`config.mk`:
```
export PLATFORM = ihp-sg13g2
export DESIGN_NAME = alu_multiciclo_flat
export DESIGN_NICKNAME = d
export VERILOG_FILES = /design/src/rtl/alu_multiciclo_if.sv /design/src/rtl/alu_multiciclo.sv /design/src/flat_wrapper.sv
export SDC_FILE = /design/constraint.sdc
export NUM_CORES = 1
export LEC_CHECK = 0
export ABC_AREA = 1
export BUFFER_PORTS_ARGS = -buffer_cell sg13g2_buf_2
export CAP_MARGIN = 20
export CORE_MARGIN = 24
export CORE_UTILIZATION = 58
export CTS_CLUSTER_DIAMETER = 40
export CTS_CLUSTER_SIZE = 4
export DETAILED_ROUTE_END_ITERATION = 6
export PLACE_DENSITY = 0.78
export SYNTH_ARGS = -nofsm -noshare
export SYNTH_HDL_FRONTEND = slang
export SYNTH_SLANG_ARGS = --single-unit
```
`constraint.sdc`:
```
create_clock -name clock -period 3.2 [get_ports clock]
set_input_delay 0 -clock clock [delete_from_list [all_inputs] [get_ports clock]]
set_output_delay 0 -clock clock [all_outputs]
set_load 0.05 [all_outputs]
```
`src/rtl/alu_multiciclo_if.sv`:
```
// ============================================================================
// Module   : alu_multiciclo_if
// Purpose  : Start/done handshake and operand/result bus of the multi-cycle ALU.
// Revision : 1.0 - initial release
// ============================================================================
`default_nettype none

interface alu_multiciclo_if #(
  parameter int LARGURA = 16
);
  logic               inicio;
  logic [LARGURA-1:0] entrada1;
  logic [LARGURA-1:0] entrada2;
  logic [2:0]         sinal_ula;
  logic [LARGURA-1:0] saida_ula;
  logic [LARGURA-1:0] saida_hi;
  logic               zero;
  logic               overflow;
  logic               div_zero;
  logic               ocupado;
  logic               pronto;

  modport master (
    output inicio, entrada1, entrada2, sinal_ula,
    input  saida_ula, saida_hi, zero, overflow, div_zero, ocupado, pronto
  );

  modport slave (
    input  inicio, entrada1, entrada2, sinal_ula,
    output saida_ula, saida_hi, zero, overflow, div_zero, ocupado, pronto
  );
endinterface

`default_nettype wire

```
`src/rtl/alu_multiciclo.sv`:
```
// ============================================================================
// Module   : alu_multiciclo
// Purpose  : EX-stage ALU with single-cycle logic/arith ops and iterative MULTU/DIVU.
// Revision : 1.0 - initial release
// ============================================================================
`default_nettype none

module alu_multiciclo #(
  parameter int LARGURA = 16
) (
  input  wire logic     clock,
  input  wire logic     reset_n,
  alu_multiciclo_if.slave bus
);

  localparam logic [1:0] OCIOSO = 2'd0;
  localparam logic [1:0] MULT   = 2'd1;
  localparam logic [1:0] DIV    = 2'd2;
  localparam logic [1:0] FIM    = 2'd3;

  localparam logic [LARGURA-1:0] c_ULTIMO = LARGURA'(LARGURA - 1);

  logic [1:0]           r_estado, w_prox;
  logic [LARGURA-1:0]   r_cnt;
  logic [LARGURA-1:0]   r_opnd;
  logic [2*LARGURA-1:0] r_acc;

  logic [LARGURA-1:0]   r_saida, r_hi;
  logic                 r_zero, r_ov, r_dz, r_pronto, r_ocupado;

  logic w_aceita, w_ld_unico, w_ini_mult, w_ini_div;
  logic w_passo_mult, w_passo_div, w_fim_mult, w_fim_div;

  logic [LARGURA-1:0] w_a, w_b, w_soma, w_dif, w_res, w_hi;
  logic               w_ov, w_dz;

  logic [LARGURA:0]     w_mult_soma;
  logic [2*LARGURA-1:0] w_acc_mult;
  logic [LARGURA:0]     w_div_desl, w_div_tent;
  logic [2*LARGURA-1:0] w_acc_div;

  assign w_a    = bus.entrada1;
  assign w_b    = bus.entrada2;
  assign w_soma = w_a + w_b;
  assign w_dif  = w_a - w_b;

  assign w_aceita = bus.inicio && ((r_estado == OCIOSO) || (r_estado == FIM));

  // Shift-add: acc = {partial high, remaining multiplier bits}.
  assign w_mult_soma = {1'b0, r_acc[2*LARGURA-1:LARGURA]}
                     + (r_acc[0] ? {1'b0, r_opnd} : {(LARGURA+1){1'b0}});
  assign w_acc_mult  = {w_mult_soma, r_acc[LARGURA-1:1]};

  // Restoring division: acc = {remainder, dividend bits shifting into quotient}.
  assign w_div_desl = {r_acc[2*LARGURA-1:LARGURA], r_acc[LARGURA-1]};
  assign w_div_tent = w_div_desl - {1'b0, r_opnd};
  assign w_acc_div  = w_div_tent[LARGURA]
                    ? {w_div_desl[LARGURA-1:0], r_acc[LARGURA-2:0], 1'b0}
                    : {w_div_tent[LARGURA-1:0], r_acc[LARGURA-2:0], 1'b1};

  always_comb begin
    w_res = '0;
    w_hi  = '0;
    w_ov  = 1'b0;
    w_dz  = 1'b0;
    case (bus.sinal_ula)
      3'b000: w_res = w_a & w_b;
      3'b001: w_res = w_a | w_b;
      3'b010: begin
        w_res = w_soma;
        w_ov  = (w_a[LARGURA-1] == w_b[LARGURA-1]) && (w_soma[LARGURA-1] != w_a[LARGURA-1]);
      end
      3'b011: begin
        w_res = w_dif;
        w_ov  = (w_a[LARGURA-1] != w_b[LARGURA-1]) && (w_dif[LARGURA-1] != w_a[LARGURA-1]);
      end
      3'b100: w_res = {{(LARGURA-1){1'b0}}, ($signed(w_a) < $signed(w_b))};
      3'b101: w_res = {{(LARGURA-1){1'b0}}, (w_a < w_b)};
      3'b111: begin
        w_res = '1;
        w_hi  = w_a;
        w_dz  = 1'b1;
      end
      default: w_res = '0;
    endcase
  end

  always_ff @(posedge clock or negedge reset_n) begin
    if (!reset_n) r_estado <= OCIOSO;
    else          r_estado <= w_prox;
  end

  always_comb begin
    w_prox = r_estado;
    case (r_estado)
      OCIOSO, FIM: begin
        if (w_aceita) begin
          case (bus.sinal_ula)
            3'b110:  w_prox = MULT;
            3'b111:  w_prox = (bus.entrada2 != '0) ? DIV : FIM;
            default: w_prox = FIM;
          endcase
        end else begin
          w_prox = OCIOSO;
        end
      end
      MULT:    w_prox = (r_cnt == c_ULTIMO) ? FIM : MULT;
      DIV:     w_prox = (r_cnt == c_ULTIMO) ? FIM : DIV;
      default: w_prox = OCIOSO;
    endcase
  end

  always_comb begin
    w_ld_unico   = w_aceita && (w_prox == FIM);
    w_ini_mult   = w_aceita && (w_prox == MULT);
    w_ini_div    = w_aceita && (w_prox == DIV);
    w_passo_mult = (r_estado == MULT);
    w_passo_div  = (r_estado == DIV);
    w_fim_mult   = w_passo_mult && (r_cnt == c_ULTIMO);
    w_fim_div    = w_passo_div  && (r_cnt == c_ULTIMO);
  end

  always_ff @(posedge clock or negedge reset_n) begin
    if (!reset_n) begin
      r_cnt     <= '0;
      r_opnd    <= '0;
      r_acc     <= '0;
      r_saida   <= '0;
      r_hi      <= '0;
      r_zero    <= 1'b1;
      r_ov      <= 1'b0;
      r_dz      <= 1'b0;
      r_pronto  <= 1'b0;
      r_ocupado <= 1'b0;
    end else begin
      r_pronto  <= (w_prox == FIM);
      r_ocupado <= (w_prox == MULT) || (w_prox == DIV);
      if (w_ini_mult) begin
        r_opnd <= bus.entrada1;
        r_acc  <= {{LARGURA{1'b0}}, bus.entrada2};
        r_cnt  <= '0;
      end else if (w_ini_div) begin
        r_opnd <= bus.entrada2;
        r_acc  <= {{LARGURA{1'b0}}, bus.entrada1};
        r_cnt  <= '0;
      end else if (w_passo_mult) begin
        r_acc <= w_acc_mult;
        r_cnt <= r_cnt + 1'b1;
      end else if (w_passo_div) begin
        r_acc <= w_acc_div;
        r_cnt <= r_cnt + 1'b1;
      end

      if (w_ld_unico) begin
        r_saida <= w_res;
        r_hi    <= w_hi;
        r_zero  <= (w_res == '0);
        r_ov    <= w_ov;
        r_dz    <= w_dz;
      end else if (w_fim_mult || w_fim_div) begin
        r_saida <= w_fim_mult ? w_acc_mult[LARGURA-1:0] : w_acc_div[LARGURA-1:0];
        r_hi    <= w_fim_mult ? w_acc_mult[2*LARGURA-1:LARGURA]
                              : w_acc_div[2*LARGURA-1:LARGURA];
        r_zero  <= w_fim_mult ? (w_acc_mult[LARGURA-1:0] == '0)
                              : (w_acc_div[LARGURA-1:0] == '0);
        r_ov    <= 1'b0;
        r_dz    <= 1'b0;
      end
    end
  end

  assign bus.saida_ula = r_saida;
  assign bus.saida_hi  = r_hi;
  assign bus.zero      = r_zero;
  assign bus.overflow  = r_ov;
  assign bus.div_zero  = r_dz;
  assign bus.pronto    = r_pronto;
  assign bus.ocupado   = r_ocupado;

endmodule

`default_nettype wire

```
`src/flat_wrapper.sv`:
```
// flat-port wrapper written by rule: the top's interface ports become plain ports
module alu_multiciclo_flat 
#(
  parameter int LARGURA = 16
)
  (clock, reset_n, bus_inicio, bus_entrada1, bus_entrada2, bus_sinal_ula, bus_saida_ula, bus_saida_hi, bus_zero, bus_overflow, bus_div_zero, bus_ocupado, bus_pronto);
  alu_multiciclo_if #(.LARGURA(LARGURA)) bus_i ();
  input  wire logic clock;
  input  wire logic reset_n;
  input wire logic [$bits(bus_i.inicio)-1:0] bus_inicio;
  input wire logic [$bits(bus_i.entrada1)-1:0] bus_entrada1;
  input wire logic [$bits(bus_i.entrada2)-1:0] bus_entrada2;
  input wire logic [$bits(bus_i.sinal_ula)-1:0] bus_sinal_ula;
  output wire logic [$bits(bus_i.saida_ula)-1:0] bus_saida_ula;
  output wire logic [$bits(bus_i.saida_hi)-1:0] bus_saida_hi;
  output wire logic [$bits(bus_i.zero)-1:0] bus_zero;
  output wire logic [$bits(bus_i.overflow)-1:0] bus_overflow;
  output wire logic [$bits(bus_i.div_zero)-1:0] bus_div_zero;
  output wire logic [$bits(bus_i.ocupado)-1:0] bus_ocupado;
  output wire logic [$bits(bus_i.pronto)-1:0] bus_pronto;
  assign bus_i.inicio = bus_inicio;
  assign bus_i.entrada1 = bus_entrada1;
  assign bus_i.entrada2 = bus_entrada2;
  assign bus_i.sinal_ula = bus_sinal_ula;
  assign bus_saida_ula = bus_i.saida_ula;
  assign bus_saida_hi = bus_i.saida_hi;
  assign bus_zero = bus_i.zero;
  assign bus_overflow = bus_i.overflow;
  assign bus_div_zero = bus_i.div_zero;
  assign bus_ocupado = bus_i.ocupado;
  assign bus_pronto = bus_i.pronto;
  alu_multiciclo #(.LARGURA(LARGURA)) u_core (.clock(clock), .reset_n(reset_n), .bus(bus_i));
endmodule
```
Word-level counts from Yosys, hierarchy flattened
Cells that the tools add are included.

word-level totals
  register bits after elaboration = 103
  logic and storage cells = 93

operators by class
  add/subtract/negate cells = 5
  order comparisons = 2
  equality and inequality tests = 18
  muxes and demuxes = 34
  bitwise operators = 2
  reductions and logical operators = 21

operator list
  operator                                              number
  2-to-1 mux 16 bit                                     14
  2-to-1 mux 32 bit                                     5
  case mux 16 bit (7 select lines)                      1
  zero test 16 bit                                      3
  < comparator 16 bit                                   2
  adder 16 x 17 -> 17 bit                               1
  subtractor 17 x 16 -> 17 bit                          1
  adder 16 x 1 -> 16 bit, second input constant         1
  adder 16 bit                                          1
  AND 16 bit                                            1
  equality test 16 x 4 -> 1 bit, second input constant  1
  bitwise OR 16 bit                                     1
  nonzero test 16 bit                                   1
  subtractor 16 bit                                     1
  equality test 3 bit, second input constant            4
  2-to-1 mux 1 bit                                      9
  equality test 2 bit, second input constant            4
  logical AND 1 bit                                     8
  equality test 3 x 2 -> 1 bit, second input constant   2
  case mux 2 bit (3 select lines)                       1
  equality test 2 x 1 -> 1 bit, second input constant   2
  2-to-1 mux 2 bit                                      2
  case mux 2 bit (2 select lines)                       1
  nonzero test 2 bit                                    2
  other kinds (9)                                       13

Longest topological paths before layout
Gate-level depths: netlist of run 1.

  word-level depth = 9
  gate-level depth with buffers = 35
  mapped depth without buffers = 34

Worst setup path before layout of run 1
Ideal clock, no wire load.

  path kind = reg2reg
  start point = reg u_core.r_opnd[0]
  end point = reg u_core.r_hi[1], in the netlist u_core.bus.saida_hi[1]
  setup time = 0.122 ns
  data arrival time = 1.993 ns
  required time = 3.078 ns
  path slack = 1.085 ns
  cell stages (with the launch flop) = 28
  clock period less this slack = 2.115 ns
  path through = dfrbpq_1 > inv_8 > nor2_2 > o21ai_1 > nand2_2 > nand2_2 > nand2_2 > nand3_1 > nand3_1 > nand3_1 > nand3_1 > nand2_2 > nand2_2 > nand2_2 > nand3_1 > nand2_2 > nand3_1 > nand2_2 > nand3_1 > nand2_2 > nand2_2 > nand2_2 > nand2_2 > buf_8 > o21ai_1 > nand2_2 > nand2_2 > a21oi_2

between the ends
  word-level cells in the longest chain between the ends = 5

ends and longest elaborated chain
  element                                                            line                                        RTL
  start, declared                                                    alu_multiciclo.sv:25                        logic [LARGURA-1:0] r_opnd;
  start signal, assigned                                             alu_multiciclo.sv:139                       r_opnd <= bus.entrada1;
  start signal, assigned                                             alu_multiciclo.sv:143                       r_opnd <= bus.entrada2;
  subtractor 17 x 16 -> 17 bit or 2-to-1 mux 16 bit (tied branches)  alu_multiciclo.sv:56, alu_multiciclo.sv:51
  2-to-1 mux 32 bit or adder 16 x 17 -> 17 bit (tied branches)       alu_multiciclo.sv:58, alu_multiciclo.sv:51
  2-to-1 mux 16 bit *                                                alu_multiciclo.sv:162                       r_hi <= w_fim_mult ? w_acc_mult[2*LARGURA-1:LARGURA]
  2-to-1 mux 16 bit *                                                alu_multiciclo.sv:160                       end else if (w_fim_mult || w_fim_div) begin
  2-to-1 mux 16 bit *                                                alu_multiciclo.sv:154                       if (w_ld_unico) begin
  end signal, assigned                                               alu_multiciclo.sv:156                       r_hi <= w_hi;
  end signal, assigned                                               alu_multiciclo.sv:162
  end, declared                                                      alu_multiciclo.sv:28                        logic [LARGURA-1:0] r_saida, r_hi;

Mark *: on every way between the ends. The rest lies on a longest branch, timed or not. The select of a mux whose other input is x is not followed.
A chain may end at the register's enable or synchronous reset.

Final worst setup path of run 1
  start point = reg u_core.r_cnt[10]
  end point = reg u_core.r_acc[4]

between the ends
  word-level cells in the longest chain between the ends = 7

ends and longest elaborated chain
  element                            line                   RTL
  start, declared                    alu_multiciclo.sv:24   logic [LARGURA-1:0] r_cnt;
  start signal, assigned             alu_multiciclo.sv:148  r_cnt <= r_cnt + 1'b1;
  start signal, assigned             alu_multiciclo.sv:151  r_cnt <= r_cnt + 1'b1;
  equality test 16 x 4 -> 1 bit *    alu_multiciclo.sv:107  MULT: w_prox = (r_cnt == c_ULTIMO) ? FIM : MULT;
  2-to-1 mux 2 bit *                 alu_multiciclo.sv:107
  case mux 2 bit (3 select lines) *  alu_multiciclo.sv:95   case (r_estado)
  net u_core.w_prox[1]               alu_multiciclo.sv:23   logic [1:0] r_estado, w_prox;
  equality test 2 bit                alu_multiciclo.sv:116  w_ini_div = w_aceita && (w_prox == DIV);
  logical AND 1 bit                  alu_multiciclo.sv:116
  2-to-1 mux 32 bit                  alu_multiciclo.sv:142  end else if (w_ini_div) begin
  2-to-1 mux 32 bit                  alu_multiciclo.sv:138  if (w_ini_mult) begin
  end signal, assigned               alu_multiciclo.sv:140  r_acc <= {{LARGURA{1'b0}}, bus.entrada2};
  end signal, assigned               alu_multiciclo.sv:144  r_acc <= {{LARGURA{1'b0}}, bus.entrada1};
  end signal, assigned               alu_multiciclo.sv:147  r_acc <= w_acc_mult;
  end, declared                      alu_multiciclo.sv:26   logic [2*LARGURA-1:0] r_acc;

Mark *: on every way through the listed nets, which the timed path passes. The rest lies on a longest branch.

==> out/qor.log, run 1 <==
INFO  synth          post_synth_main_area_contributors=dfrbpq_1 32%, nand2_1 9.9%, o21ai_1 9.1%, a21oi_1 7.2%, nor2_1 5.8%
INFO  synth          yosysTopAreaCell=dfrbpq_1
INFO  global_routing grt_antenna_before_repair=0
INFO  flow_run       max_cap_viol_count=0
INFO  setup_path     worst_r2r_startpoint=u_core.r_cnt[10]
INFO  outcome        failing_checks=fanout limit
INFO  die            io-pin-count=75
INFO  sta            rsz0062_at_grt=false
INFO  synth          netlist_instances=1340
INFO  drt            ant_nets=0
INFO  global_routing grt.total_usage=11.2%
INFO  die            row_cnt=42
INFO  sta            timing.final.crit_period=2.91ns
INFO  layout         final_core_utilization=66.6%
INFO  synth          main_combinational_cell_family_by_area_after_synthesis=simple AND/OR/NAND/NOR gates
INFO  cts            cts_tree=built
INFO  synth          synth.ff_latch_count=103
INFO  drt            drt_pass1_iterations=5
INFO  sta            max_slew.worst_pin.slew=0.660ns
INFO  global_routing grt_max_degree=17
INFO  hold_path      hold_path_end=u_core.r_opnd[11]
INFO  sta            timing.final.crit_share=90.9%
INFO  sta            finalClockSkew=0.0166ns
INFO  placed_design  hpwl_detailed=30500um
INFO  placed_design  post-place-cells=1427
INFO  hold_path      min-delay-path-class=in2reg
INFO  setup_path     worst-r2r-cell-count=17
INFO  drt            remaining_drc_errors=0
INFO  synth          synth_seq_area_share=32.0%
INFO  die            core=26100um2
INFO  sta            clock.fmax=0.344GHz
INFO  cts            clkSlewWorstSetupHoldPaths=0.03ns
INFO  setup_path     crit_path_start_kind=flip-flop
INFO  die            initial_utilization=60.4%
INFO  synth          synth_compound_area_share=21.5%
INFO  layout         ant_diodes=0
INFO  die            dieWidth=213um
INFO  drt            routed-via-count=9551
INFO  setup_path     path_max_fanout=7
INFO  synth          yosys.cell_types.count=33
INFO  synth          synth.net_count=1378
INFO  sta            setup_violations=0
INFO  synth          synthXorXnorAreaFrac=3.49%
INFO  drt            avgRoutedWirePerCell=26.1um
INFO  cts            cts.path.max_buffers=2
INFO  sta            final_max_slew_viol_count=0
INFO  drt            drtIter0Drc=779
INFO  synth          synth_top_area_share=32.0%
INFO  die            taps=0
INFO  hold_path      min_delay_src=bus_entrada1[11]
INFO  outcome        outcome=finished with violations
INFO  power_and_ir_drop vdd.ir_drop.worst=22.9mV
INFO  sta            final-hold-violation-count=0
INFO  sta            finalSetupTns=0ns
INFO  global_routing first_global_vias=8910
INFO  setup_path     worst_setup_path_end_kind=flip-flop
INFO  drt            totalWireLength=38300um
INFO  global_routing wire_length_of_the_first_global_routing_pass=59300um
INFO  setup_path     setup.reg_to_reg.worst_slack=0.29ns
INFO  layout         design_area=17400um2
INFO  setup_path     timing.critical_path.required=3.38ns
INFO  layout         growth_of_design_area_from_synthesis_to_finish=10.3%
INFO  sta            timing.slew.headroom=73.7%
INFO  cts            h-tree-depth=4
INFO  sta            drv_fanout=1
INFO  global_routing grt_remaining_overflow=0
INFO  power_and_ir_drop power_per_cell_area=479nW/um2
INFO  cts            clock_latency=0.31ns
INFO  synth          multiplexer_share_of_the_synthesized_area=0%
INFO  placed_design  dpl_cell_area=16300um2
INFO  synth          yosys_warnings=1
INFO  placed_design  gp_routability_congestion=0.518
INFO  die            fp.dieH=213um
INFO  die            die_area=45400um2
INFO  cts            ctsRootBufferMaster=buf_8
INFO  placed_design  port_buffers=74
INFO  synth          mappedNetlistArea=15800um2
INFO  synth          synth-main-ff-cell=dfrbpq_1
INFO  synth          synthSimpleGateAreaFrac=31.7%
INFO  power_and_ir_drop power_leakage=640nW
INFO  layout         instances_no_fill=1470
INFO  setup_path     critical_path_arrival=3.09ns
INFO  cts            cts.repair_timing.setup_buffer_count=0
INFO  layout         share_of_post_route_cells_with_drive_strength_above_1=13.3%
INFO  setup_path     critical_path.reg2reg.endpoint=u_core.r_acc[4]
INFO  drt            routed_via_density=6.50
INFO  layout         final_nets=1501
INFO  synth          syn_area_per_cell=11.8um2
INFO  cts            numCtsBuffers=17
INFO  hold_path      worst_hold_path.num_cells=3
INFO  setup_path     setup.worst_path.class=reg2reg
INFO  cts            clkSinkCount=103
[cells in the mapped netlist, types with 3 or more instances]
library cell,instances
nand2_1,216
inv_1,166
o21ai_1,159
nor2_1,126
a21oi_1,125
dfrbpq_1,103
nand3_1,87
nand2_2,61
buf_1,54
a22oi_1,34
nor3_1,29
xnor2_1,23
nor2b_1,16
a21oi_2,15
nand2b_1,15
xor2_1,15
nor4_1,10
a221oi_1,9
buf_8,9
a21o_1,8
buf_4,8
nand2b_2,8
buf_2,7
nand4_1,7
nor2_2,7
inv_2,6
and2_1,4
nand3b_1,4
and3_1,3
inv_4,3
[metrics by stage]
stage / hold slack [ns] / total power, W / setup slack, ns
after floorplan: 0.0970 / 0.00604 / 1.08
after global placement: 0.232 / 0.00699 / 0.559
after detailed placement: 0.228 / 0.00707 / 0.467
after CTS: 0.00307 / 0.00829 / 0.246
after global routing: 0.0208 / 0.00889 / 0.0411
final: 0.0157 / 0.00835 / 0.291
[cell type report]
class                      instances  area [um2]
inverter                         176         998
clock buffer                      17         749
sequential                       103        5050
clock inverter                     9        49.0
timing repair buffer             182        1610
multi-input combinational        983        8960
fill                            1386        8720
[routing by layer]
metal,wire length (um),GRT usage (%),vias up
Metal5,40,0,-
Metal4,2860,0.388,7
Metal3,16600,17.2,478
Metal2,18800,28.3,4335
Metal1,-,-,4731
[power breakdown]
part	internal, W	switching (W)	total (W)
clock network	0.000757	0.000391	0.00115
logic	0.00142	0.00290	0.00432
registers	0.00259	0.000286	0.00287
[critical path, cell delays in order, from the launching register on]
cell and delay [ns]:
dfrbpq_1 0.19, or4_1 0.25, nor3_1 0.17, nand2_1 0.16, nor2_1 0.25, nor3_1 0.15
inv_1 0.06, nor2_1 0.08, inv_1 0.06, nor2_1 0.11, nor2_2 0.19, inv_4 0.07
nor2_1 0.14, buf_1 0.21, buf_1 0.18, a21oi_1 0.06, a22oi_1 0.08, dlygate4sd3_1 0.38
[sequential cells by signal (all words and copies together) (netlist names)]
signal and count:
u_core.r_acc 32, u_core.bus.saida_hi 16, u_core.bus.saida_ula 16, u_core.r_cnt 16
u_core.r_opnd 16, u_core.r_estado 2, u_core.bus.div_zero 1, u_core.bus.ocupado 1
u_core.bus.overflow 1, u_core.bus.pronto 1, u_core.bus.zero 1
[layout by cell type, fill, tap and decap left out, types with 3 or more instances in the layout]
cell / n
nor4_1: 10
o21ai_1: 159
nand3b_1: 4
buf_2: 76
nand2b_1: 15
a221oi_1: 9
dfrbpq_1: 103
and3_1: 3
a22oi_1: 34
inv_1: 175
nor2b_1: 16
buf_16: 16
nor3_1: 29
nand2b_2: 8
nor2_1: 125
a21o_1: 8
a21oi_1: 125
xor2_1: 15
inv_2: 6
xnor2_1: 23
nand2_1: 216
dlygate4sd3_1: 17
inv_4: 3
a21oi_2: 15
and2_1: 4
nand2_2: 61
nand4_1: 7
buf_1: 89
nor2_2: 8
nand3_1: 87
[timing repair]
action                     4_1_cts  5_1_grt
hold buffers                    17        0
setup endpoints to repair        0        1
gates resized for setup          0        1
hold endpoints to repair        23        0
[logic make-up (layout without fill, tap and decap cells)]
logic type	after synthesis	after routing
xor gates and xnor gates	38	38
DFF	103	103
AOI/OAI and AO/OA	350	350
buffers and inverters	254	384
and+or+nand+nor	595	595
[worst max path at each step]
stage / from / end / slack, ns / cells after the start
finish: u_core.r_cnt[10] / u_core.r_acc[4] / 0.29 / 17
global placement: u_core.r_acc[0] / u_core.bus.saida_hi[14] / 0.56 / 24
detailed placement: u_core.r_acc[0] / u_core.bus.saida_hi[14] / 0.47 / 24
CTS: u_core.r_cnt[11] / u_core.r_acc[4] / 0.25 / 17
floorplan: u_core.r_opnd[0] / u_core.bus.saida_hi[1] / 1.08 / 27
global route: u_core.r_cnt[13] / u_core.r_acc[4] / 0.04 / 18
(Power assumes the default switching activity.)
==> run 2, diff against run 1 <==
--- a/config.mk
+++ b/config.mk
@@ -5,15 +5,16 @@
 export SDC_FILE = /design/constraint.sdc
 export NUM_CORES = 1
 export LEC_CHECK = 0
-export ABC_AREA = 1
 export BUFFER_PORTS_ARGS = -buffer_cell sg13g2_buf_2
 export CAP_MARGIN = 20
+export CELL_PAD_IN_SITES_DETAIL_PLACEMENT = 1
+export CELL_PAD_IN_SITES_GLOBAL_PLACEMENT = 2
 export CORE_MARGIN = 24
-export CORE_UTILIZATION = 58
+export CORE_UTILIZATION = 42
 export CTS_CLUSTER_DIAMETER = 40
 export CTS_CLUSTER_SIZE = 4
 export DETAILED_ROUTE_END_ITERATION = 6
-export PLACE_DENSITY = 0.78
+export PLACE_DENSITY_LB_ADDON = 0.1
 export SYNTH_ARGS = -nofsm -noshare
 export SYNTH_HDL_FRONTEND = slang
 export SYNTH_SLANG_ARGS = --single-unit
==> run 2 against run 1 <==
  * The run still ends with fanout limit unresolved
  * Clock skew shrank 0.0092 ns
  * Critical path depth fell by 2
  * Cell count up 21%
  * Clock-buffer cell count did not move
  * Sequential power is 4% higher
  * Non-clock buffer count grew 70
  * Utilization is 23 points lower
  * Critical path type unchanged
  * Largest cell class unchanged
  * Largest power group unchanged
==> out/qor.log, run 2 <==
INFO  synth          main_combinational_cell_family_by_area_after_synthesis=simple AND/OR/NAND/NOR gates
INFO  power_and_ir_drop power.sequential.fraction=34.0% [-0.4 points]
INFO  sta            max_slew.worst_pin.slew=0.549ns [-0.110 ns]
INFO  sta            final_max_slew_viol_count=0 [unchanged]
INFO  cts            h-tree-depth=4 [unchanged]
INFO  drt            drtIter0Drc=938 [+20%]
INFO  global_routing grt_remaining_overflow=0 [unchanged]
INFO  cts            cts.repair.resized=0 [unchanged]
INFO  layout         mostFrequentLayoutCell=nand2_1
INFO  global_routing grt.total_usage=11.2% [about the same]
INFO  cts            numCtsBuffers=17 [unchanged]
INFO  synth          netlist_instances=1733 [+29%]
INFO  power_and_ir_drop power_leakage=1630nW [+150%]
INFO  power_and_ir_drop p_switching=0.00384W [+7.4%]
INFO  sta            drv_fanout=1 [unchanged]
INFO  sta            final-hold-violation-count=0 [unchanged]
INFO  layout         ant_diodes=0 [unchanged]
INFO  sta            finalClockSkew=0.00736ns [-0.00922 ns]
INFO  setup_path     crit_path_start_kind=flip-flop
INFO  cts            clkSlewWorstSetupHoldPaths=0.03ns [about the same]
INFO  drt            remaining_drc_errors=0 [unchanged]
INFO  die            initial_utilization=42.5% [-18 points]
INFO  setup_path     setup.worst_path.class=reg2reg
INFO  outcome        failing_checks=fanout limit
INFO  synth          synth.net_count=1771 [+29%]
INFO  synth          synthMostInstantiatedCell=nand2_1
INFO  synth          post_synth_main_area_contributors=dfrbpq_1 24%, o21ai_1 8.0%, nand2_1 7.8%, nor2_1 6.9%, buf_1 5.6%
INFO  drt            avgRoutedWirePerCell=34.9um [+34%]
INFO  flow_run       max_cap_viol_count=0 [unchanged]
INFO  sta            rsz0062_at_grt=false
INFO  cts            clock_latency=0.30ns [about the same]
INFO  layout         growth_of_design_area_from_synthesis_to_finish=2.64%
INFO  layout         layout_common_cells=222 x nand2_1, 197 x nor2_1, 183 x o21ai_1, 169 x buf_1, 123 x a21oi_1
INFO  drt            ant_nets=0 [unchanged]
INFO  synth          multiplexer_share_of_the_synthesized_area=3.09% [+3.1 points]
INFO  placed_design  hpwl_detailed=50800um [+67%]
INFO  layout         instances_no_fill=1784 [+21%]
INFO  sta            setup_violations=0 [unchanged]
INFO  power_and_ir_drop switching_share=43.7% [+0.80 points]
INFO  setup_path     path_max_fanout=8 [+1]
INFO  synth          syn_area_per_cell=11.9um2 [+1.2%]
INFO  synth          yosys.cell_types.count=41 [+24%]
INFO  synth          yosys_warnings=1 [unchanged]
INFO  layout         final_nets=1815 [+21%]
INFO  power_and_ir_drop final_power=0.00880W [+5.4%]
INFO  setup_path     critical_path_arrival=3.07ns [-0.02 ns]
INFO  outcome        outcome=finished with violations
INFO  sta            timing.final.crit_share=90.6% [-0.35 points]
INFO  cts            cts_tree=built
INFO  hold_path      min-delay-path-class=in2reg
INFO  synth          synthSimpleGateAreaFrac=33.6% [+1.8 points]
INFO  drt            drt_pass1_iterations=5 [unchanged]
INFO  synth          synth_compound_area_share=21.5% [-0.059 points]
INFO  global_routing wire_length_of_the_first_global_routing_pass=93700um [+58%]
INFO  global_routing first_global_vias=12800 [+43%]
INFO  cts            cts_hold_repair.buffers=7 [-10]
INFO  power_and_ir_drop vdd.ir_drop.worst=9.45mV [-59%]
INFO  setup_path     worst_setup_path_end_kind=flip-flop
INFO  die            io-pin-count=75 [unchanged]
INFO  drt            routed-via-count=12600 [+32%]
INFO  drt            routed_via_density=7.05 [+8.5%]
INFO  synth          synth_seq_area_share=24.4% [-7.5 points]
INFO  die            taps=0 [unchanged]
INFO  cts            cts.path.max_buffers=2 [unchanged]
INFO  layout         top_register=u_core.r_acc
INFO  placed_design  port_buffers=74 [unchanged]
INFO  die            dieWidth=270um [+27%]
INFO  power_and_ir_drop power_per_cell_area=415nW/um2 [-13%]
INFO  die            die_area=72800um2 [+60%]
INFO  sta            finalSetupTns=0ns [unchanged]
INFO  die            row_cnt=58 [+38%]
INFO  cts            ctsRootBufferMaster=buf_8
INFO  global_routing grt_max_degree=17 [unchanged]
INFO  sta            clock.fmax=0.345GHz [+0.39%]
INFO  layout         final_core_utilization=43.6% [-23 points]
INFO  synth          synth_common_cells=222 x nand2_1, 197 x nor2_1, 183 x o21ai_1, 158 x buf_1, 123 x a21oi_1
INFO  synth          synth-main-ff-cell=dfrbpq_1
INFO  die            core=48600um2 [+86%]
INFO  global_routing grt_antenna_before_repair=0 [unchanged]
INFO  sta            timing.slew.headroom=78.1% [+4.4 points]
INFO  cts            cts.repair_timing.setup_buffer_count=0 [unchanged]
INFO  synth          synth_top_area_share=24.4% [-7.5 points]
INFO  synth          synth.ff_latch_count=103 [unchanged]
INFO  placed_design  gp_routability_congestion=0.488 [-5.9%]
INFO  power_and_ir_drop internal_power=0.00495W [+3.9%]
INFO  placed_design  post-place-cells=1751 [+23%]
INFO  die            fp.dieH=270um [+27%]
INFO  synth          yosysTopAreaCell=dfrbpq_1
INFO  synth          synthXorXnorAreaFrac=4.29% [+0.79 points]
INFO  power_and_ir_drop power.clock.fraction=13.4% [-0.4 points]
INFO  layout         largest_reg_flops=32 [unchanged]
INFO  power_and_ir_drop combPwrFrac=52.6% [+0.8 points]
INFO  cts            clkSinkCount=103 [unchanged]
INFO  drt            totalWireLength=62200um [+62%]
INFO  layout         share_of_post_route_cells_with_drive_strength_above_1=6.45% [-6.8 points]
INFO  setup_path     timing.critical_path.required=3.37ns [about the same]
INFO  sta            timing.final.crit_period=2.90ns [-0.0112 ns]
INFO  synth          mappedNetlistArea=20700um2 [+31%]
[run 2: cell count changes after synthesis, moves of 33 or more]
cell	change
nand2_2	-61
inv_1	-100
nor2_1	+71
a221oi_1	+52
buf_1	+104
mux2_1	+33
[run 2: worst max-delay path, stage by stage (launching register included)]
cell,delay [ns]
dfrbpq_1,0.26
inv_1,0.14
a21oi_1,0.14
nand3b_1,0.12
o21ai_1,0.37
nand3_1,0.17
nand4_1,0.13
a221oi_1,0.13
buf_1,0.15
a21o_2,0.18
a221oi_1,0.26
buf_1,0.22
buf_1,0.21
buf_1,0.12
or4_1,0.09
nand4_1,0.09
[run 2: cell type report]
type	count	area, um2
inverter	74	435
fill	3697	27400
clock inverter	9	49.0
multi-input combinational	1329	12900
clock buffer	17	749
timing repair buffer	252	2030
sequential	103	5050
[run 2: worst paths after layout]
kind	start	endpoint	slack (ns)	cells past startpoint
setup / recovery	u_core.r_opnd[8]	u_core.r_acc[24]	0.30	15
hold / removal	bus_entrada1[14]	u_core.r_opnd[14]	0.04	3
setup reg to reg	u_core.r_opnd[8]	u_core.r_acc[24]	0.30	15
hold reg to reg	u_core.bus.saida_ula[1]	u_core.bus.saida_ula[1]	0.29	2
max in group asynchronous	reset_n	u_core.r_acc[4]	2.24	5
min in group asynchronous	reset_n	u_core.r_cnt[0]	0.07	2
[run 2: layer usage]
layer   part of all wire (%)  vias up  GRT usage, %  wire length [um]
Metal4                   3.8        2         0.361              2390
Metal2                    53     6131          28.1             32900
Metal1                     -     6145             -                 -
Metal3                    43      297          17.3             26900
Metal5                0.0016        -             0                 1
[run 2: metrics by stage]
step | area [um2] | setup slack, ns | hold WS (ns)
detailed placement | 20300 | 0.375 | 0.248
global placement | 20300 | 0.471 | 0.251
finish | 21200 | 0.302 | 0.0440
global route | 21200 | 0.0850 | 0.0502
CTS | 21200 | 0.347 | 0.0231
floorplan | 20700 | 0.955 | 0.0970
[run 2: logic make-up (layout without fill, tap and decap cells)]
kind of cell | after synthesis | count (layout)
xor gates and xnor gates | 61 | 61
DFF | 103 | 103
buffers and inverters | 301 | 352
and+or+nand+nor | 800 | 800
muxes | 35 | 35
AOI/OAI and AO/OA | 433 | 433
[run 2: power by group through the flow]
stage / combinational, W / sequential, W / clock [W]
4_1_cts: 0.00460 / 0.00299 / 0.00119
3_3_place_gp: 0.00449 / 0.00299 / 0
6_report: 0.00463 / 0.00299 / 0.00118
2_1_floorplan: 0.00367 / 0.00295 / 0
5_1_grt: 0.00511 / 0.00306 / 0.00124
3_5_place_dp: 0.00456 / 0.00300 / 0
==> run 3, diff against run 2 <==
--- a/config.mk
+++ b/config.mk
@@ -9,6 +9,7 @@
 export CAP_MARGIN = 20
 export CELL_PAD_IN_SITES_DETAIL_PLACEMENT = 1
 export CELL_PAD_IN_SITES_GLOBAL_PLACEMENT = 2
+export CORE_ASPECT_RATIO = 1.5
 export CORE_MARGIN = 24
 export CORE_UTILIZATION = 42
 export CTS_CLUSTER_DIAMETER = 40
==> run 3 against run 2 <==
  * The run still ends with fanout limit unresolved
  * Design area increased by 0.36%
  * Combinational power increased by 2%
  * Register-to-register slack improved by 0.06 ns
  * Global-route usage increased by 0.36 points
  * Sequential power about the same
  * Via count increased by 2.7%
  * Highest routed layer is now Metal4
  * Critical endpoint is now u_core.bus.saida_ula[7]
  * Largest power group unchanged
  * Non-clock buffer count increased by 8
==> out/qor.log, run 3 (synthesized netlist as in run 2, its figures left out) <==
INFO  layout         growth_of_design_area_from_synthesis_to_finish=3.01%
INFO  drt            drt_pass1_iterations=6 [+1]
INFO  sta            final-hold-violation-count=0 [unchanged]
INFO  cts            cts.repair.resized=0 [unchanged]
INFO  power_and_ir_drop combPwrFrac=53.0% [+0.4 points]
INFO  sta            clock.fmax=0.353GHz [+2.2%]
INFO  layout         mostFrequentLayoutCell=nand2_1
INFO  die            fp.dieH=320um [+18%]
INFO  die            taps=0 [unchanged]
INFO  drt            avgRoutedWirePerCell=35.7um [+2.5%]
INFO  hold_path      min-delay-path-class=in2reg
INFO  outcome        failing_checks=fanout limit
INFO  placed_design  hpwl_detailed=53100um [+4.5%]
INFO  power_and_ir_drop vdd.ir_drop.worst=8.17mV [-13%]
INFO  layout         final_nets=1823 [+0.44%]
INFO  sta            rsz0062_at_grt=false
INFO  global_routing grt_remaining_overflow=0 [unchanged]
INFO  setup_path     setup.worst_path.class=reg2reg
INFO  setup_path     crit_path_start_kind=flip-flop
INFO  die            row_cnt=71 [+22%]
INFO  placed_design  dpl_cell_area=20400um2 [+0.34%]
INFO  cts            cts.path.max_buffers=2 [unchanged]
INFO  layout         largest_reg_flops=32 [unchanged]
INFO  drt            remaining_drc_errors=0 [unchanged]
INFO  global_routing grt.total_usage=11.5% [+0.36 points]
INFO  power_and_ir_drop internal_power=0.00498W [+0.57%]
INFO  sta            finalSetupTns=0ns [unchanged]
INFO  drt            drt-metal2-wl=35400um [+7.7%]
INFO  outcome        outcome=finished with violations
INFO  sta            max_slew.worst_pin.slew=0.487ns [-0.0628 ns]
INFO  layout         top_register=u_core.r_acc
INFO  global_routing wire_length_of_the_first_global_routing_pass=95300um [+1.7%]
INFO  cts            clkSinkCount=103 [unchanged]
INFO  setup_path     worst_setup_path_end_kind=flip-flop
INFO  cts            clkSlewWorstSetupHoldPaths=0.03ns [about the same]
INFO  sta            drv_fanout=1 [unchanged]
INFO  drt            ant_nets=0 [unchanged]
INFO  drt            routed-via-count=12900 [+2.7%]
INFO  sta            finalClockSkew=0.00969ns [+0.00233 ns]
INFO  die            dieWidth=229um [-15%]
INFO  die            die_area=73200um2 [+0.60%]
INFO  drt            drtIter0Drc=1126 [+20%]
INFO  power_and_ir_drop power_per_cell_area=418nW/um2 [+0.68%]
INFO  layout         ant_diodes=0 [unchanged]
INFO  die            initial_utilization=42.5% [+0.046 points]
INFO  sta            timing.final.crit_period=2.84ns [-0.0628 ns]
INFO  sta            setup_violations=0 [unchanged]
INFO  layout         share_of_post_route_cells_with_drive_strength_above_1=6.81% [+0.36 points]
INFO  power_and_ir_drop power.clock.fraction=13.4% [about the same]
INFO  power_and_ir_drop power_leakage=1610nW [-1.0%]
INFO  global_routing grt_antenna_before_repair=0 [unchanged]
INFO  setup_path     critical_path_arrival=3.02ns [-0.05 ns]
INFO  drt            route.metal4.wl=4880um [+100%]
INFO  cts            cts_tree=built
INFO  drt            routed-wl-metal3=23700um [-12%]
INFO  cts            ctsRootBufferMaster=buf_8
INFO  placed_design  gp_routability_congestion=0.507 [+4.1%]
INFO  cts            numCtsBuffers=17 [unchanged]
INFO  cts            clock_latency=0.31ns [about the same]
INFO  drt            routed_via_density=7.21 [+2.3%]
INFO  cts            h-tree-depth=4 [unchanged]
INFO  die            core=48600um2 [-0.11%]
INFO  sta            final_max_slew_viol_count=0 [unchanged]
INFO  die            io-pin-count=75 [unchanged]
INFO  sta            holdWs=0.0178ns [-0.0262 ns]
INFO  setup_path     timing.critical_path.required=3.39ns [+0.02 ns]
INFO  layout         layout.filler_cells=3734 [+1.0%]
INFO  layout         layout_common_cells=222 x nand2_1, 197 x nor2_1, 183 x o21ai_1, 171 x buf_1, 123 x a21oi_1
INFO  layout         design_area=21300um2 [+0.36%]
INFO  global_routing first_global_vias=12400 [-3.0%]
INFO  flow_run       max_cap_viol_count=0 [unchanged]
INFO  power_and_ir_drop switching_share=44.0% [+0.26 points]
INFO  setup_path     path_max_fanout=8 [unchanged]
INFO  placed_design  port_buffers=74 [unchanged]
INFO  global_routing grt_max_degree=17 [unchanged]
INFO  power_and_ir_drop p_switching=0.00391W [+1.6%]
INFO  power_and_ir_drop power.sequential.fraction=33.6% [-0.4 points]
INFO  drt            totalWireLength=64000um [+2.9%]
INFO  sta            timing.slew.headroom=80.6% [+2.5 points]
INFO  sta            timing.final.crit_share=88.6% [-2.0 points]
-- run 3: changes by cell type in the layout (fill, tap and decap cells not counted), sizes merged --
cell         delta
dlygate4sd3     -1
buf             +9
-- run 3: critical path: stages (launching register included) --
cell and delay (ns):
dfrbpq_1 0.19, nor4_1 0.18, and2_1 0.13, nand3b_1 0.38, nor2_1 0.46, or3_1 0.23, nand2_1 0.24, inv_1 0.32
buf_1 0.26, buf_1 0.15, mux2_1 0.17
-- run 3: repair_timing --
action                     4_1_cts  5_1_grt
setup buffers                    0        3
hold endpoints to repair         9        0
setup endpoints to repair        0        8
hold buffers                     6        0
-- run 3: power by group through the flow --
| stage | registers (W) | clock network [W] | logic, W |
|---|---|---|---|
| 4_1_cts | 0.00299 | 0.00121 | 0.00468 |
| 5_1_grt | 0.00305 | 0.00126 | 0.00520 |
| 3_3_place_gp | 0.00299 | 0 | 0.00459 |
| 3_5_place_dp | 0.00301 | 0 | 0.00464 |
| 6_report | 0.00299 | 0.00119 | 0.00471 |
| 2_1_floorplan | 0.00295 | 0 | 0.00367 |
-- run 3: layout make-up --
| cell class | count | area, um2 | area share (%) |
|---|---|---|---|
| sequential | 103 | 5050 | 23.7 |
| inverter | 74 | 435 | 2.05 |
| clock buffer | 17 | 749 | 3.52 |
| clock inverter | 9 | 49.0 | 0.230 |
| timing repair buffer | 260 | 2110 | 9.90 |
| multi-input combinational | 1329 | 12900 | 60.6 |
-- run 3: path summary, 6_finish.rpt --
check                                          from                 endpoint  slack [ns]  cells after the start
worst max-delay path               u_core.r_cnt[11]  u_core.bus.saida_ula[7]        0.36                     10
worst min-delay path                bus_entrada1[2]         u_core.r_opnd[2]        0.02                      3
worst max register to register     u_core.r_cnt[11]  u_core.bus.saida_ula[7]        0.36                     10
worst min register to register  u_core.bus.overflow      u_core.bus.overflow        0.29                      2
max in group asynchronous                   reset_n          u_core.r_acc[2]        1.88                      6
min in group asynchronous                   reset_n         u_core.r_acc[28]        0.31                      2
-- run 3: layer usage --
| layer | vias up | share of wire (%) | global-route usage, % |
|---|---|---|---|
| Metal5 | - | 0 | 0 |
| Metal1 | 6145 | - | - |
| Metal2 | 6243 | 55 | 32.2 |
| Metal4 | 0 | 7.6 | 0.760 |
| Metal3 | 529 | 37 | 14.9 |
-- run 3: stage by stage --
stage	util, %	setup WS, ns	total power [W]	instances
2_1_floorplan	-	0.955	0.00662	1733
3_3_place_gp	41.9	0.416	0.00758	1757
3_5_place_dp	41.9	0.266	0.00765	1757
4_1_cts	43.8	0.274	0.00888	1789
5_1_grt	43.8	0.111	0.00951	1792
6_report	43.8	0.365	0.00889	1792
